File: config.mk
export PLATFORM = asap7
export DESIGN_NAME = fetch_unit
export DESIGN_NICKNAME = d
export VERILOG_FILES = /design/src/rtl/fetch_unit.sv
export SDC_FILE = /design/constraint.sdc
export NUM_CORES = 1
export LEC_CHECK = 0
export BUFFER_PORTS_ARGS = -buffer_cell BUFx2_ASAP7_75t_R
export CAP_MARGIN = 20
export CORE_MARGIN = 1
export CORE_UTILIZATION = 45
export CORNER = BC
export CTS_BUF_LIST = BUFx4_ASAP7_75t_R BUFx8_ASAP7_75t_R
export DETAILED_ROUTE_END_ITERATION = 8
export PLACE_DENSITY = 0.69
export SLEW_MARGIN = 20
export SYNTH_ARGS = -nofsm -noshare
export SYNTH_HDL_FRONTEND = slang
export SYNTH_SLANG_ARGS = --single-unit
File: constraint.sdc
# times in ps, capacitances in fF
create_clock -name clk_i -period 490 [get_ports clk_i]
set_input_delay 73.5 -clock clk_i [delete_from_list [all_inputs] [get_ports clk_i]]
set_output_delay 73.5 -clock clk_i [all_outputs]
set_load 1 [all_outputs]
File: src/rtl/fetch_unit.sv
// Instruction fetch unit.
// Keeps a PC register that drives a 1-cycle synchronous instruction RAM,
// tracks at most one outstanding read, and buffers returned halfword
// instructions in a 2-entry FIFO so decode can stall without losing data.
// A taken branch flushes the buffer and the in-flight read and restarts
// fetching at the (halfword aligned) branch target.
module fetch_unit #(
  parameter logic [31:0] RESET_PC = 32'h0000_0000
) (
  input  logic        clk_i,
  input  logic        reset_i,
  input  logic        branch_taken_i,
  input  logic [31:0] branch_target_i,
  input  logic        decode_ready_i,
  input  logic [15:0] instruction_i,
  output logic [31:0] instruction_addr_o,
  output logic [15:0] instruction_o,
  output logic [31:0] pc_o,
  output logic        valid_o
);

  // Bit 0 of every fetch address is forced low: instructions are halfwords.
  localparam logic [31:0] RESET_PC_ALIGNED = RESET_PC & ~32'h1;

  // Architectural state
  logic [31:0] pc_q,      pc_d;
  logic        req_q,     req_d;
  logic [31:0] req_pc_q,  req_pc_d;
  logic [1:0]  count_q,   count_d;
  logic        rd_ptr_q,  rd_ptr_d;
  logic        wr_ptr_q,  wr_ptr_d;
  logic [15:0] fifo_ins_q [2];
  logic [31:0] fifo_pc_q  [2];

  // Handshake terms shared by the next-state logic
  logic        pop;
  logic        push;
  logic        issue;
  logic [2:0]  occupancy;

  // Decide this cycle's pop, push and issue. The issue rule counts the entry
  // already in flight, so the FIFO can never be asked to hold a third entry.
  always_comb begin
    pop       = valid_o && decode_ready_i;
    push      = req_q && !branch_taken_i;
    occupancy = {1'b0, count_q} - {2'b00, pop} + {2'b00, req_q};
    issue     = !branch_taken_i && (occupancy < 3'd2);
  end

  // Next-state for PC, request tracking and FIFO bookkeeping; a redirect
  // overrides everything else and drops the in-flight response.
  always_comb begin
    pc_d     = pc_q;
    req_d    = 1'b0;
    req_pc_d = req_pc_q;
    count_d  = count_q;
    rd_ptr_d = rd_ptr_q;
    wr_ptr_d = wr_ptr_q;

    if (branch_taken_i) begin
      pc_d     = branch_target_i & ~32'h1;
      count_d  = 2'd0;
      rd_ptr_d = 1'b0;
      wr_ptr_d = 1'b0;
    end else begin
      if (issue) begin
        pc_d     = pc_q + 32'd2;
        req_d    = 1'b1;
        req_pc_d = pc_q;
      end
      if (pop) begin
        rd_ptr_d = rd_ptr_q + 1'b1;
      end
      if (push) begin
        wr_ptr_d = wr_ptr_q + 1'b1;
      end
      count_d = count_q + {1'b0, push} - {1'b0, pop};
    end
  end

  // State registers, cleared immediately by reset.
  always_ff @(posedge clk_i or posedge reset_i) begin
    if (reset_i) begin
      pc_q     <= RESET_PC_ALIGNED;
      req_q    <= 1'b0;
      req_pc_q <= 32'h0;
      count_q  <= 2'd0;
      rd_ptr_q <= 1'b0;
      wr_ptr_q <= 1'b0;
    end else begin
      pc_q     <= pc_d;
      req_q    <= req_d;
      req_pc_q <= req_pc_d;
      count_q  <= count_d;
      rd_ptr_q <= rd_ptr_d;
      wr_ptr_q <= wr_ptr_d;
    end
  end

  // FIFO storage: capture the RAM data together with the PC it was issued for.
  always_ff @(posedge clk_i or posedge reset_i) begin
    if (reset_i) begin
      fifo_ins_q[0] <= 16'h0;
      fifo_ins_q[1] <= 16'h0;
      fifo_pc_q[0]  <= 32'h0;
      fifo_pc_q[1]  <= 32'h0;
    end else if (push) begin
      fifo_ins_q[wr_ptr_q] <= instruction_i;
      fifo_pc_q[wr_ptr_q]  <= req_pc_q;
    end
  end

  // Outputs: the head entry when the buffer holds something, zeros otherwise.
  always_comb begin
    instruction_addr_o = pc_q;
    valid_o            = (count_q != 2'd0);
    instruction_o      = 16'h0;
    pc_o               = 32'h0;
    if (valid_o) begin
      instruction_o = fifo_ins_q[rd_ptr_q];
      pc_o          = fifo_pc_q[rd_ptr_q];
    end
  end

  // A push into a full buffer means the issue throttling is broken.
  pushIntoFull: assert property (@(posedge clk_i) disable iff (reset_i)
                                 !(push && count_q == 2'd2));

endmodule
==> impl_metrics.json <==
{
  "gp_congestion": 0.5270,
  "clk_pin_slew_worst_paths_ps": 15,
  "total_power_w": 0.001480,
  "diodes": 0,
  "r2r-end": "instruction_addr_o[25]$_DFFE_PP0P_",
  "setup_viol": 0,
  "postCtsSetupBuffers": 0,
  "synth.ff_latch_count": 161,
  "peakVddDrop_uv": 3105,
  "final_cell_mix": "161 x DFFASRHQNx1, 161 x TIEHIx1, 129 x BUFx2",
  "leakage_nw": 70.31,
  "die_area_um2": 336.3,
  "cts_hold_buffers": 0,
  "syn_to_final_growth_pct": 18.33,
  "cp.arrival_ps": 381,
  "grt_start_max_net_pins": 78,
  "critPathLaunchType": "input pin",
  "io_buffers": 129,
  "ys_warn_count": 1,
  "ys_types": 31,
  "drt-initial-drc-count": 148,
  "outcome": "finished, final reports clean",
  "worstMarginPinSlew_ps": 184.0,
  "cts_root_buf": "BUFx4",
  "seq_area_frac_synth": 0.5080,
  "fin_crit_ps": 329.1,
  "rrSetupSlack_ps": 218,
  "setup_ws_ps": 160.9,
  "r2r.worst_path.cells": 5,
  "cts_max_level": 4,
  "grt_pass1_wl_mm": 3.658,
  "clkSinkCount": 161,
  "syn_area_um2": 120.1,
  "grt_pass1_vias": 7226,
  "rows": 60,
  "syn_avg_cell_area_um2": 0.1487,
  "finalHoldViolations": 0,
  "powerDensity_nw_per_um2": 10410,
  "slew_headroom": 0.4249,
  "drt_wl_total_mm": 2.250,
  "dp_slack_ps": 105.3,
  "worst_ep_required_time_ps": 542,
  "ant_nets": 0,
  "cts.repair.resized": 0,
  "route.m4.wl_um": 193,
  "nFillCells": 1465,
  "tns_ps": 0,
  "cp-end-kind": "register",
  "track_usage": 0.08279,
  "drv_cap": 0,
  "drv_slew": 0,
  "fin_nets": 1124,
  "insertion_delay_ps": 60,
  "start_util": 0.4547,
  "hp-class": "in -> reg",
  "grt_overflow": 0,
  "die_h_um": 18.34,
  "crit_end": "instruction_addr_o[9]$_DFFE_PP0P_",
  "wl_m2_um": 930,
  "reg2reg_from": "instruction_addr_o[1]$_DFFE_PP0P_",
  "cts_buffer_depth": 2,
  "cts_made_buffers": 17,
  "rsz0062_at_grt": "no",
  "fin_crit_sh": 0.6716,
  "die_w_um": 18.34,
  "vias_per_cell": 6.458,
  "skew_ps": 4.506,
  "crit_start": "branch_taken_i",
  "num_io_pins": 133,
  "drive_gt1_frac": 0.3926,
  "clock.fmax_mhz": 3039,
  "via_count": 7782,
  "post_drt_wl_per_cell_um": 1.867,
  "hpwl_mm": 1.556,
  "wl_m3_mm": 1.069,
  "cts_tree": "done",
  "crit_type": "in -> reg",
  "core_um2": 264.2,
  "cp_max_fo": 47,
  "fin_hold_ws_ps": 26.74,
  "drc": 0,
  "synth_cells": 808,
  "drt_pass1_iterations": 4
}
-- worst max-delay path, stage by stage --
cell     delay (ps)
BUFx2            44
INVx1            70
NAND2x2         103
INVx1            32
AO32x1           28
AO21x1           16
-- metal layers --
| layer | global-route usage | share of wire |
|---|---|---|
| M7 | 0 | 0 |
| M3 | 0.1581 | 0.48 |
| M2 | 0.2038 | 0.41 |
| M6 | 0 | 0 |
| M5 | 0.02278 | 0.025 |
| M4 | 0.02470 | 0.086 |
-- synthesized netlist by cell type, drive strengths merged --
| library cell | instances | area, um2 |
|---|---|---|
| AND2 | 56 | 4.899 |
| AND3 | 6 | 0.5249 |
| AO21 | 28 | 2.479 |
| AO221 | 2 | 0.3062 |
| AO31 | 4 | 0.9331 |
| AO32 | 1 | 0.1166 |
| AOI21 | 33 | 3.849 |
| BUF | 56 | 4.199 |
| DFFASRHQN | 161 | 61.03 |
| INV | 89 | 3.893 |
| NAND2 | 126 | 11.02 |
| NOR2 | 2 | 0.1750 |
| NOR3 | 1 | 0.1604 |
| OA21 | 100 | 10.21 |
| OA211 | 48 | 5.599 |
| OAI21 | 5 | 0.5832 |
| OAI22 | 2 | 0.2916 |
| OR2 | 21 | 1.837 |
| OR3 | 19 | 1.662 |
| OR4 | 15 | 1.560 |
| OR5 | 8 | 0.9331 |
| TIEHI | 1 | 0.04374 |
| TIELO | 1 | 0.04374 |
| XNOR2 | 22 | 3.630 |
| XOR2 | 1 | 0.1604 |
-- worst min-delay path by stage --
stage / start / endpoint / slack, ps / cells past startpoint
6_report: branch_target_i[5] / instruction_addr_o[5]$_DFFE_PP0P_ / 27 / 2
5_1_grt: branch_target_i[5] / instruction_addr_o[5]$_DFFE_PP0P_ / 23 / 2
4_1_cts: branch_target_i[5] / instruction_addr_o[5]$_DFFE_PP0P_ / 25 / 2
3_5_place_dp: fifo_pc_q[38]$_DFFE_PP0P_ / fifo_pc_q[38]$_DFFE_PP0P_ / 40 / 1
3_3_place_gp: fifo_pc_q[36]$_DFFE_PP0P_ / fifo_pc_q[36]$_DFFE_PP0P_ / 39 / 1
2_1_floorplan: fifo_pc_q[33]$_DFFE_PP0P_ / fifo_pc_q[33]$_DFFE_PP0P_ / 38 / 1
-- logic make-up after synthesis --
| group | synth area share |
|---|---|
| other cells | 0.0007282 |
| compound gates | 0.2028 |
| flops | 0.5080 |
| xor+xnor | 0.03155 |
| simple gates | 0.1896 |
| buf+inv | 0.06735 |
-- final cells by class --
cell class,count,area (um2),share of cell area
sequential,161,61.03,0.4293
multi-input combinational,500,51.02,0.3589
timing repair buffer,140,10.86,0.07641
tie,163,7.130,0.05015
inverter,89,3.922,0.02759
clock buffer,21,3.528,0.02482
tap,120,3.499,0.02462
clock inverter,11,1.166,0.008205
-- flip-flops by register name, indices dropped and copies added (netlist names) --
register / flops
fifo_pc_q: 62
fifo_ins_q: 32
instruction_addr_o: 31
req_pc_q: 31
count_q: 2
rd_ptr_q: 1
req_q: 1
wr_ptr_q: 1
-- stage by stage --
step | util | instances | area (um2)
6_report | 0.5381 | 1205 | 142.2
5_1_grt | 0.5381 | 1205 | 142.2
4_1_cts | 0.5366 | 1203 | 141.8
3_5_place_dp | 0.5189 | 1171 | 137.1
3_3_place_gp | 0.5181 | 1170 | 136.9
2_1_floorplan | - | 969 | 127.2
-- power breakdown --
| part | switching (W) | internal (W) |
|---|---|---|
| registers | 0.0000805 | 0.000612 |
| logic | 0.000183 | 0.000214 |
| clock network | 0.000192 | 0.000199 |
| total | 0.000455 | 0.00102 |
Note: power is estimated with default switching activity, not from simulation.
